--- src/rtl/imem_loader_if.sv ---
// Byte-stream and instruction-memory write-port bundle for the boot loader.
// The slave modport is the loader's view; the master modport is the view of
// the environment around it (byte source and memory sink).
interface imem_loader_if #(
  parameter int ADDR_WIDTH = 6
);
  logic                  rx_valid;
  logic [7:0]            rx_data;
  logic                  rx_ready;
  logic                  imem_we;
  logic [ADDR_WIDTH-1:0] imem_waddr;
  logic [31:0]           imem_wdata;

  modport master (
    output rx_valid,
    output rx_data,
    input  rx_ready,
    input  imem_we,
    input  imem_waddr,
    input  imem_wdata
  );

  modport slave (
    input  rx_valid,
    input  rx_data,
    output rx_ready,
    output imem_we,
    output imem_waddr,
    output imem_wdata
  );
endinterface

--- src/rtl/imem_loader.sv ---
// Boot loader in front of instruction memory. It takes a length byte, then
// 4*N data bytes (MSB first per word), then an XOR checksum byte. Each packed
// word is written to imem. The CPU is held in reset until the image checks out.
module imem_loader #(
  parameter int ADDR_WIDTH = 6
) (
  input  logic          clk,
  input  logic          reset_n,
  input  logic          start,
  imem_loader_if.slave  bus,
  output logic          cpu_reset,
  output logic          done,
  output logic          error
);

  // word_idx needs one extra bit so a full-capacity image ends without wrap
  localparam int CNT_W    = ADDR_WIDTH + 1;
  localparam int CAPACITY = 2 ** ADDR_WIDTH;

  typedef enum logic [2:0] {
    IDLE = 3'd0,
    LEN  = 3'd1,
    DATA = 3'd2,
    CSUM = 3'd3,
    DONE = 3'd4,
    ERR  = 3'd5
  } state_t;

  state_t                state_r;
  logic                  rx_ready_r;
  logic                  imem_we_r;
  logic [ADDR_WIDTH-1:0] imem_waddr_r;
  logic [31:0]           imem_wdata_r;
  logic                  cpu_reset_r;
  logic                  done_r;
  logic                  error_r;
  logic [CNT_W-1:0]      word_cnt_r;
  logic [CNT_W-1:0]      word_idx_r;
  logic [1:0]            byte_idx_r;
  logic [23:0]           shift_r;
  logic [7:0]            csum_r;

  logic                  accept_s;
  logic [CNT_W-1:0]      word_idx_inc_s;

  // Running image checksum: XOR of every accepted data byte
  function automatic logic [7:0] csum_next(input logic [7:0] acc, input logic [7:0] b);
    return acc ^ b;
  endfunction

  // A length is usable only if it is non-zero and fits in memory
  function automatic logic len_ok(input logic [7:0] n);
    return (n != 8'd0) && (int'(n) <= CAPACITY);
  endfunction

  assign accept_s       = bus.rx_valid & rx_ready_r;
  assign word_idx_inc_s = word_idx_r + CNT_W'(1);

  assign bus.rx_ready   = rx_ready_r;
  assign bus.imem_we    = imem_we_r;
  assign bus.imem_waddr = imem_waddr_r;
  assign bus.imem_wdata = imem_wdata_r;
  assign cpu_reset      = cpu_reset_r;
  assign done           = done_r;
  assign error          = error_r;

  // Loader FSM: byte acceptance, word packing, memory writes and status
  always_ff @(posedge clk or negedge reset_n) begin
    if (!reset_n) begin
      state_r      <= IDLE;
      rx_ready_r   <= 1'b0;
      imem_we_r    <= 1'b0;
      imem_waddr_r <= '0;
      imem_wdata_r <= 32'd0;
      cpu_reset_r  <= 1'b1;
      done_r       <= 1'b0;
      error_r      <= 1'b0;
      word_cnt_r   <= '0;
      word_idx_r   <= '0;
      byte_idx_r   <= 2'd0;
      shift_r      <= 24'd0;
      csum_r       <= 8'd0;
    end else begin
      // the write strobe is a single-cycle pulse unless re-armed below
      imem_we_r <= 1'b0;
      case (state_r)
        IDLE: begin
          if (start) begin
            state_r    <= LEN;
            rx_ready_r <= 1'b1;
          end else begin
            rx_ready_r <= 1'b0;
          end
        end
        LEN: begin
          if (accept_s) begin
            if (len_ok(bus.rx_data)) begin
              state_r    <= DATA;
              word_cnt_r <= CNT_W'(bus.rx_data);
              word_idx_r <= '0;
              byte_idx_r <= 2'd0;
              shift_r    <= 24'd0;
              csum_r     <= 8'd0;
            end else begin
              state_r    <= ERR;
              rx_ready_r <= 1'b0;
              error_r    <= 1'b1;
            end
          end else begin
            state_r <= LEN;
          end
        end
        DATA: begin
          if (accept_s) begin
            csum_r <= csum_next(csum_r, bus.rx_data);
            if (byte_idx_r == 2'd3) begin
              imem_we_r    <= 1'b1;
              imem_waddr_r <= word_idx_r[ADDR_WIDTH-1:0];
              imem_wdata_r <= {shift_r, bus.rx_data};
              word_idx_r   <= word_idx_inc_s;
              byte_idx_r   <= 2'd0;
              if (word_idx_inc_s == word_cnt_r) begin
                state_r <= CSUM;
              end else begin
                state_r <= DATA;
              end
            end else begin
              shift_r    <= {shift_r[15:0], bus.rx_data};
              byte_idx_r <= byte_idx_r + 2'd1;
            end
          end else begin
            state_r <= DATA;
          end
        end
        CSUM: begin
          if (accept_s) begin
            rx_ready_r <= 1'b0;
            if (bus.rx_data == csum_r) begin
              state_r     <= DONE;
              done_r      <= 1'b1;
              cpu_reset_r <= 1'b0;
            end else begin
              state_r <= ERR;
              error_r <= 1'b1;
            end
          end else begin
            state_r <= CSUM;
          end
        end
        DONE, ERR: begin
          // a new start re-arms the loader and re-asserts CPU reset
          if (start) begin
            state_r     <= LEN;
            rx_ready_r  <= 1'b1;
            cpu_reset_r <= 1'b1;
            done_r      <= 1'b0;
            error_r     <= 1'b0;
          end else begin
            rx_ready_r <= 1'b0;
          end
        end
        default: begin
          state_r     <= ERR;
          rx_ready_r  <= 1'b0;
          cpu_reset_r <= 1'b1;
          done_r      <= 1'b0;
          error_r     <= 1'b1;
        end
      endcase
    end
  end

endmodule

--- src/flat_wrapper.sv ---
// flat-port wrapper written by rule: the top's interface ports become plain ports
module imem_loader_flat 
#(
  parameter int ADDR_WIDTH = 6
)
  (clk, reset_n, start, cpu_reset, done, error, bus_rx_valid, bus_rx_data, bus_rx_ready, bus_imem_we, bus_imem_waddr, bus_imem_wdata);
  imem_loader_if #(.ADDR_WIDTH(ADDR_WIDTH)) bus_i ();
  input  logic clk;
  input  logic reset_n;
  input  logic start;
  output logic cpu_reset;
  output logic done;
  output logic error;
  input wire logic [$bits(bus_i.rx_valid)-1:0] bus_rx_valid;
  input wire logic [$bits(bus_i.rx_data)-1:0] bus_rx_data;
  output wire logic [$bits(bus_i.rx_ready)-1:0] bus_rx_ready;
  output wire logic [$bits(bus_i.imem_we)-1:0] bus_imem_we;
  output wire logic [$bits(bus_i.imem_waddr)-1:0] bus_imem_waddr;
  output wire logic [$bits(bus_i.imem_wdata)-1:0] bus_imem_wdata;
  assign bus_i.rx_valid = bus_rx_valid;
  assign bus_i.rx_data = bus_rx_data;
  assign bus_rx_ready = bus_i.rx_ready;
  assign bus_imem_we = bus_i.imem_we;
  assign bus_imem_waddr = bus_i.imem_waddr;
  assign bus_imem_wdata = bus_i.imem_wdata;
  imem_loader #(.ADDR_WIDTH(ADDR_WIDTH)) u_core (.clk(clk), .reset_n(reset_n), .start(start), .bus(bus_i), .cpu_reset(cpu_reset), .done(done), .error(error));
endmodule
--- config.mk ---
export PLATFORM = asap7
export DESIGN_NAME = imem_loader_flat
export DESIGN_NICKNAME = d
export VERILOG_FILES = /design/src/rtl/imem_loader_if.sv /design/src/rtl/imem_loader.sv /design/src/flat_wrapper.sv
export SDC_FILE = /design/constraint.sdc
export NUM_CORES = 1
export LEC_CHECK = 0
export BUFFER_PORTS_ARGS = -buffer_cell BUFx2_ASAP7_75t_R
export CAP_MARGIN = 20
export CORE_UTILIZATION = 42
export CORNER = TC
export DETAILED_ROUTE_END_ITERATION = 10
export GPL_TIMING_DRIVEN = 0
export PLACE_DENSITY_LB_ADDON = 0.08
export SLEW_MARGIN = 20
export SYNTH_ARGS = -nofsm -noshare
export SYNTH_HDL_FRONTEND = slang
export SYNTH_SLANG_ARGS = --single-unit
export TNS_END_PERCENT = 20
--- constraint.sdc ---
# times in ps, capacitances in fF
create_clock -name clk -period 480 [get_ports clk]
set_clock_uncertainty 15 [all_clocks]
set_input_delay 96 -clock clk [delete_from_list [all_inputs] [get_ports clk]]
set_output_delay 96 -clock clk [all_outputs]
set_load 3 [all_outputs]
==> results of run 1 <==
[synth_stat cells, types with 2 or more instances]
cell | count | area share
BUFx3 | 3 | 0.0038
AO21x1 | 26 | 0.033
XOR2x2 | 9 | 0.021
BUFx12f | 2 | 0.0075
BUFx2 | 21 | 0.022
OAI21x1 | 24 | 0.040
OR2x2 | 7 | 0.0088
AO32x1 | 2 | 0.0034
INVx1 | 70 | 0.044
DFFASRHQNx1 | 94 | 0.51
XNOR2x2 | 8 | 0.018
NAND2x1 | 48 | 0.060
OR3x1 | 26 | 0.033
AND4x1 | 4 | 0.0059
OR5x1 | 2 | 0.0034
AND3x1 | 18 | 0.023
AND5x1 | 4 | 0.0067
AND2x2 | 15 | 0.019
AOI22x1 | 2 | 0.0042
AO221x1 | 3 | 0.0063
OAI22x1 | 9 | 0.019
INVx2 | 2 | 0.0017
OR4x1 | 4 | 0.0059
NOR2x1 | 13 | 0.016
AOI21x1 | 2 | 0.0034
OA21x2 | 45 | 0.066
[registers in the layout, summed over array words and instances (netlist names), 2 cells and up]
register,flops
u_core.bus.imem_waddr,6
u_core.bus.imem_wdata,32
u_core.byte_idx_r,2
u_core.csum_r,8
u_core.shift_r,24
u_core.state_r,3
u_core.word_cnt_r,7
u_core.word_idx_r,7
[critical path, delay by kind of cell (launching register included)]
family	cells	cell delay, ps
flip-flops	1	63
AND/OR/NAND/NOR	3	114
buffers and inverters	3	97
AO/OA/AOI/OAI	2	36
[where the power goes]
group,total (uW),switching [uW],internal [uW]
clock,137,76.6,60.5
combinational,198,95.2,103
sequential,284,47.8,236
[final cells by class]
cell class | count | area [sq um] | share of cell area
plain buffers | 27 | 2.46 | 0.0298
clock buffers | 13 | 1.55 | 0.0187
clock inverters | 2 | 0.175 | 0.00212
inverters | 72 | 3.18 | 0.0385
multi-input cells | 276 | 28.3 | 0.342
flip-flops and latches | 94 | 35.6 | 0.431
well taps | 94 | 2.74 | 0.0332
tie cells | 94 | 4.11 | 0.0497
repair buffers | 55 | 4.53 | 0.0549
[per-stage QoR]
stage	power, uW	cells	worst slack, ps	hold WS [ps]
6_report	619	727	132	23.3
4_1_cts	623	727	133	23.3
3_3_place_gp	484	710	85.8	43.2
3_5_place_dp	488	712	83.8	43.6
2_1_floorplan	456	563	129	41.3
5_1_grt	642	727	121	20.0
[worst min-delay path by stage]
stage	endpoint	start	cells after the start	slack, ps
2_1_floorplan	u_core.done	u_core.done	1	41
3_3_place_gp	u_core.done	u_core.done	1	43
3_5_place_dp	u_core.done	u_core.done	1	44
4_1_cts	u_core.bus.imem_wdata[16]	reset_n	1	23
5_1_grt	u_core.bus.imem_wdata[16]	reset_n	1	20
6_report	u_core.bus.imem_wdata[16]	reset_n	1	23
[routing by layer]
layer  track usage  vias up  part of all wire
M7               0        -                 0
M6               0        0                 0
M5          0.0244        2             0.029
M4          0.0201       40             0.063
M3           0.150      177              0.51
M2           0.162     2611              0.40
M1               -     1756                 -
[cells by family after synthesis]
kind of cell	count (synthesis)
AO/OA/AOI/OAI	117
XOR/XNOR	17
buffers and inverters	99
flip-flops	94
other	1
AND/OR/NAND/NOR	142
==> results.json, run 1 <==
{
  "cts_inserted_buffers": 9,
  "rsz0062_at_grt": "no",
  "utilization": 0.509,
  "seq_area_frac_synth": 0.512,
  "drv_slew": 0,
  "drc": 0,
  "htree_levels": 3,
  "antenna_left": 0,
  "worst_pin_slew_ps": 93.4,
  "place_area_sq_um": 80.9,
  "r2r-end": "u_core.shift_r[12]",
  "n_antenna_cell": 0,
  "clk_latency_ps": 66,
  "synth_compound_area_frac": 0.183,
  "drt-total-wl_um": 1300,
  "post-route-min-period_ps": 348,
  "wl_m4_um": 81,
  "r2r_slack_ps": 132,
  "initial_core_util": 0.428,
  "synthCells": 470,
  "place_congestion": 0.535,
  "vias_per_cell": 6.31,
  "hold_viol": 0,
  "clockBufferDepth": 2,
  "finalSetupViolCount": 0,
  "synth.distinct_cells": 33,
  "cts_tree": "done",
  "die_w_um": 14.9,
  "vias": 4586,
  "die_area_sq_um": 221,
  "drtIter0Drc": 89,
  "r2r_cells": 8,
  "synth-xor-area-share": 0.0392,
  "outcome": "complete, no violations",
  "drive_above_1_share": 0.295,
  "io_pins": 55,
  "max_slew_margin": 0.708,
  "p_leak_uw": 0.0633,
  "ys_ff_latch": 94,
  "postCtsSetupBuffers": 0,
  "grt_pass1_vias": 4285,
  "grt_first_pass_wirelength_um": 2090,
  "root_buffer": "BUFx4",
  "track_usage": 0.0731,
  "irDropWorstVdd_v": 0.00199,
  "synthFlopType": "DFFASRHQNx1",
  "avgSynthCellArea_sq_um": 0.148,
  "grt_max_degree": 36,
  "synth_simple_gate_area_share": 0.184,
  "post_cts_resized": 0,
  "m2_length_um": 520,
  "fin_tns_setup_ps": 0,
  "final_cell_mix": "94 x DFFASRHQNx1, 94 x TIEHIx1, 74 x BUFx2",
  "crit_arrival_ps": 378,
  "crit_type": "reg2reg",
  "p_per_area_nw_per_um2": 7490,
  "io_buffers": 53,
  "first_pass_iters": 6,
  "path_max_fanout": 10,
  "cp-start-kind": "register",
  "synth_adder_area_share": 0,
  "regToRegStartpoint": "u_core.state_r[2]",
  "worstPathCellList": "BUFx2 > INVx1 > OR3x1 > NOR2x1 > AOI22x1 > BUFx2 > OR3x1 > OAI21x1",
  "final_cell_area_sq_um": 82.7,
  "dpl.hpwl_um": 963,
  "layout.nets": 641,
  "dr_wl_m3_um": 655,
  "maxCapViolations": 0,
  "cts.clk_slew.worst_paths_ps": 30,
  "crit_path_start": "u_core.state_r[2]",
  "fin_crit_sh": 0.725,
  "hold_buffers": 0,
  "fillers": 876,
  "rows": 47,
  "yosysWarningCount": 1,
  "chipHeight_um": 14.9,
  "core_region_area_sq_um": 162,
  "hold_path.class": "in2async",
  "overflow": 0,
  "critPathMaxStageDelay_ps": 63,
  "area_delta_synth_final_pct": 18.8,
  "required_ps": 510,
  "crit_slowest_cell": "DFFASRHQNx1",
  "netlist_area_sq_um": 69.6,
  "endpoint": "u_core.shift_r[12]",
  "end_kind": "register",
  "synth_comb_area_leader": "simple AND/OR/NAND/NOR gates",
  "max_freq_ghz": 2.87,
  "synth-async-reset-ratio": 1.00,
  "wl_per_cell_um": 1.78,
  "cts.sinks": 94
}
Note: power is estimated with default switching activity, not from simulation.
==> inputs of run 2 (changes only) <==
==> constraint.sdc (replaced) <==
# times in ps, capacitances in fF
create_clock -name clk -period 340 [get_ports clk]
set_clock_uncertainty 15 [all_clocks]
set_input_delay 68 -clock clk [delete_from_list [all_inputs] [get_ports clk]]
set_output_delay 68 -clock clk [all_outputs]
set_load 3 [all_outputs]
==> results.json, run 2 (synthesized netlist as in run 1, its figures left out) <==
{
  "irDropWorstVdd_v": 0.00281,
  "crit_slowest_cell": "DFFASRHQNx1",
  "die_w_um": 14.9,
  "crit_type": "reg2reg",
  "antenna_left": 0,
  "final_cell_mix": "94 x DFFASRHQNx1, 94 x TIEHIx1, 70 x INVx1, 70 x BUFx2, 48 x NAND2x1",
  "clk_latency_ps": 66,
  "hold_path.class": "in2reg",
  "p_leak_uw": 0.0638,
  "io_pins": 55,
  "worstPathCellList": "BUFx3 > INVx2 > AND3x1 > AND2x2 > AOI22x1 > BUFx3 > OR3x1 > OAI21x1",
  "cts_tree": "done",
  "cp-start-kind": "register",
  "core_region_area_sq_um": 162,
  "drt-total-wl_um": 1290,
  "dr_wl_m3_um": 651,
  "largest_reg_flops": 32,
  "p_per_area_nw_per_um2": 10600,
  "io_buffers": 53,
  "track_usage": 0.0731,
  "crit_path_start": "u_core.state_r[0]",
  "post-route-min-period_ps": 332,
  "rsz0062_at_grt": "yes",
  "path_max_fanout": 10,
  "initial_core_util": 0.428,
  "vias_per_cell": 6.27,
  "cts.sinks": 94,
  "vias": 4564,
  "max_slew_margin": 0.712,
  "die_area_sq_um": 221,
  "required_ps": 370,
  "end_kind": "register",
  "grt_pass1_vias": 4288,
  "layout.nets": 642,
  "post-place-ws_ps": -28.2,
  "place_congestion": 0.535,
  "drive_above_1_share": 0.300,
  "worstHoldStart": "start",
  "crit_arrival_ps": 362,
  "regToRegStartpoint": "u_core.state_r[0]",
  "wl_m4_um": 83,
  "overflow": 0,
  "seqCellArea_sq_um": 35.6,
  "htree_levels": 3,
  "power.total_uw": 875,
  "dpl.hpwl_um": 963,
  "hold_depth": 2,
  "postCtsSetupBuffers": 0,
  "grt_first_pass_wirelength_um": 2090,
  "n_antenna_cell": 0,
  "cts.clk_slew.worst_paths_ps": 29,
  "drc": 0,
  "cpMostUsedCell": "BUFx3",
  "drv_slew": 0,
  "fillers": 872,
  "fin_crit_sh": 0.976,
  "area_delta_synth_final_pct": 19.0,
  "rows": 47,
  "worst_pin_slew_ps": 92.0,
  "cts_inserted_buffers": 9,
  "outcome": "complete, no violations",
  "first_pass_iters": 4,
  "setup_ws_ps": 8.20,
  "multiInputGateArea_sq_um": 28.3,
  "finalSetupViolCount": 0,
  "m2_length_um": 516,
  "wl_per_cell_um": 1.77,
  "max_freq_ghz": 3.01,
  "grt_max_degree": 36,
  "critPathMaxStageDelay_ps": 59,
  "root_buffer": "BUFx4",
  "hold_viol": 0,
  "chipHeight_um": 14.9,
  "r2r_cells": 8,
  "drtIter0Drc": 69,
  "maxCapViolations": 0,
  "clockBufferDepth": 2
}
-- run 2: cell types whose count changed in the layout (fill, tap and decap cells not counted) --
cell / change
AND3x1: -1
AND3x2: +1
BUFx2: -4
BUFx3: +5
OR3x1: -1
OR3x2: +1
-- run 2: stage by stage --
step | hold WS (ps) | std cells | instance area (sq um) | util | TNS [ps]
2_1_floorplan | 26.3 | 563 | 73.7 | - | 0
3_3_place_gp | 43.2 | 710 | 80.3 | 0.494 | -505
3_5_place_dp | 43.6 | 712 | 80.9 | 0.498 | -574
4_1_cts | 6.93 | 728 | 82.8 | 0.510 | 0
5_1_grt | 4.94 | 728 | 82.8 | 0.510 | -0.508
6_report | 9.31 | 728 | 82.8 | 0.510 | 0
-- run 2: layout make-up --
cell class,count,area share
flip-flops and latches,94,0.430
repair buffers,56,0.0556
inverters,72,0.0384
multi-input cells,276,0.342
well taps,94,0.0331
plain buffers,27,0.0306
tie cells,94,0.0496
clock inverters,2,0.00211
clock buffers,13,0.0187
-- run 2: path summary, 6_finish.rpt --
check / end / slack, ps
worst min register to register: u_core.done / 42
worst max register to register: u_core.shift_r[19] / 8
max in group asynchronous: u_core.cpu_reset / 219
min in group asynchronous: u_core.bus.imem_wdata[16] / 12
worst max-delay path: u_core.shift_r[19] / 8
worst min-delay path: u_core.bus.rx_ready / 9
-- run 2: metal layers --
metal	share of wire	GRT usage
M4	0.064	0.0204
M3	0.50	0.150
M7	0	0
M5	0.029	0.0244
M6	0	0
M2	0.40	0.162
-- run 2: worst max-delay path, delay by kind of cell, from the launching register on --
kind / cells / cell delay, ps
AOI/OAI and AO/OA: 2 / 36
DFF: 1 / 59
buffers and inverters: 3 / 83
and+or+nand+nor: 3 / 116
-- run 2: power breakdown --
group / leakage, uW / switching (uW) / internal (uW) / total, uW
logic: 0.0474 / 135 / 146 / 281
clock network: 0.00213 / 108 / 85.4 / 193
registers: 0.0143 / 67.6 / 333 / 401
total: 0.0638 / 310 / 565 / 875
-- run 2: what timing repair did --
item,in CTS,in global routing
gates cloned,0,0
resized for setup,2,5
hold buffers,1,0
pin swaps,0,0
setup endpoints to repair,14,26
endpoints found under the hold margin,14,0
==> inputs of run 3 (changes only) <==
--- a/config.mk
+++ b/config.mk
@@ -9,6 +9,7 @@
 export CAP_MARGIN = 20
 export CORE_UTILIZATION = 42
 export CORNER = TC
+export CTS_BUF_LIST = BUFx8_ASAP7_75t_R
 export DETAILED_ROUTE_END_ITERATION = 10
 export GPL_TIMING_DRIVEN = 0
 export PLACE_DENSITY_LB_ADDON = 0.08
==> results.json, run 3 (synthesized netlist as in run 1, its figures left out) <==
{
  "largest_reg_flops": 32,
  "r2r_slack_ps": 9,
  "io_buffers": 53,
  "p_per_area_nw_per_um2": 10900,
  "r2r-end": "u_core.shift_r[19]",
  "initial_core_util": 0.428,
  "place_congestion": 0.535,
  "crit_path_start": "u_core.state_r[1]",
  "hold_path.class": "in2async",
  "drtIter0Drc": 59,
  "utilization": 0.512,
  "die_area_sq_um": 221,
  "grt_max_degree": 36,
  "grt_first_pass_wirelength_um": 2090,
  "power.total_uw": 908,
  "die_w_um": 14.9,
  "drive_above_1_share": 0.297,
  "outcome": "complete, no violations",
  "final_cell_mix": "94 x DFFASRHQNx1, 94 x TIEHIx1, 71 x INVx1",
  "wl_per_cell_um": 1.78,
  "clk_latency_ps": 56,
  "maxCapViolations": 0,
  "critPathMaxStageDelay_ps": 61,
  "first_pass_iters": 4,
  "crit_arrival_ps": 350,
  "cts.clk_slew.worst_paths_ps": 18,
  "cp_num_buf_inv": 2,
  "end_kind": "register",
  "fin_crit_sh": 0.972,
  "chipHeight_um": 14.9,
  "path_max_fanout": 10,
  "n_antenna_cell": 0,
  "layout.nets": 641,
  "drc": 0,
  "required_ps": 360,
  "endpoint": "u_core.shift_r[19]",
  "hold_buffers": 0,
  "grt_pass1_vias": 4300,
  "regToRegStartpoint": "u_core.state_r[1]",
  "grt_busiest_layer": "M2",
  "p_leak_uw": 0.0644,
  "area_delta_synth_final_pct": 19.6,
  "htree_levels": 3,
  "io_pins": 55,
  "crit_type": "reg2reg",
  "fillers": 874,
  "rows": 47,
  "vias": 4586,
  "dpl.hpwl_um": 963,
  "max_slew_margin": 0.701,
  "grtUsagem4": 0.0196,
  "drt-total-wl_um": 1290,
  "postCtsSetupBuffers": 0,
  "rsz0062_at_grt": "no",
  "cts_tree": "done",
  "worst_pin_slew_ps": 95.6,
  "crit_slowest_cell": "DFFASRHQNx1",
  "core_region_area_sq_um": 162,
  "post-route-min-period_ps": 331,
  "cts_inserted_buffers": 9,
  "drv_slew": 0,
  "critical_path.top_delay_family": "simple AND/OR/NAND/NOR gates",
  "cts.sinks": 94,
  "max_freq_ghz": 3.03,
  "clockBufferDepth": 2,
  "m3_usage": 0.150,
  "crit_cells": 7,
  "cp-start-kind": "register",
  "hold_viol": 0,
  "finalSetupViolCount": 0,
  "irDropWorstVdd_v": 0.00351,
  "track_usage": 0.0730,
  "fin_hold_ws_ps": 8.27,
  "overflow": 0,
  "worstPathCellList": "BUFx2 > AND3x1 > AND2x2 > AOI22x1 > BUFx3 > OR3x1 > OAI21x1",
  "antenna_left": 0,
  "m2_usage": 0.162,
  "vias_per_cell": 6.31,
  "root_buffer": "BUFx8",
  "r2r_cells": 7
}
-- run 3: cell count changes in the layout (fill, tap and decap cells not counted), sizes merged --
cell	previous run	this run
BUF	96	93
INV	74	76
-- run 3: cell type report --
type | instances | area, sq um | area share
Multi-Input combinational cell | 276 | 28.3 | 0.340
Clock buffer | 11 | 1.92 | 0.0231
Buffer | 27 | 2.51 | 0.0301
Inverter | 72 | 3.18 | 0.0382
Timing Repair Buffer | 55 | 4.53 | 0.0545
Clock inverter | 4 | 0.277 | 0.00333
Tie cell | 94 | 4.11 | 0.0494
Tap cell | 94 | 2.74 | 0.0329
Sequential cell | 94 | 35.6 | 0.428
-- run 3: per-layer routing --
| metal | part of all wire | routed length (um) |
|---|---|---|
| M7 | 0 | 0 |
| M6 | 0 | 0 |
| M5 | 0.030 | 39 |
| M4 | 0.061 | 79 |
| M3 | 0.51 | 654 |
| M2 | 0.40 | 521 |
-- run 3: worst min path at each step --
stage                startpoint                         to  slack (ps)  depth (start not counted)
floorplan               reset_n           u_core.cpu_reset          26                          0
global placement    u_core.done                u_core.done          43                          1
CTS                     reset_n  u_core.bus.imem_wdata[16]           9                          1
global route            reset_n  u_core.bus.imem_wdata[16]           7                          1
finish                  reset_n  u_core.bus.imem_wdata[16]           8                          1
detailed placement  u_core.done                u_core.done          44                          1
-- run 3: where the power goes --
part	internal [uW]	switching, uW	total (uW)
combinational	146	134	280
sequential	335	67.7	403
clock	114	112	226
total	594	314	908
-- run 3: worst reg2reg max path: cells and delay by family, from the launching register on --
family,cells,stage delay (ps)
flops,1,61
compound gates,2,37
buf+inv,2,75
simple gates,3,124
-- run 3: stage by stage --
| step | instance area [sq um] | cells | worst slack, ps | TNS [ps] |
|---|---|---|---|---|
| floorplan | 73.7 | 563 | 17.1 | 0 |
| detailed placement | 80.9 | 712 | -28.2 | -574 |
| global route | 83.2 | 727 | 2.81 | 0 |
| finish | 83.2 | 727 | 9.46 | 0 |
| CTS | 83.1 | 727 | 3.00 | 0 |
| global placement | 80.3 | 710 | -26.2 | -505 |
-- run 3: what timing repair did --
action | in CTS | in global routing
resized for setup | 1 | 4
endpoints found under the setup margin | 10 | 23
pin swaps | 0 | 0
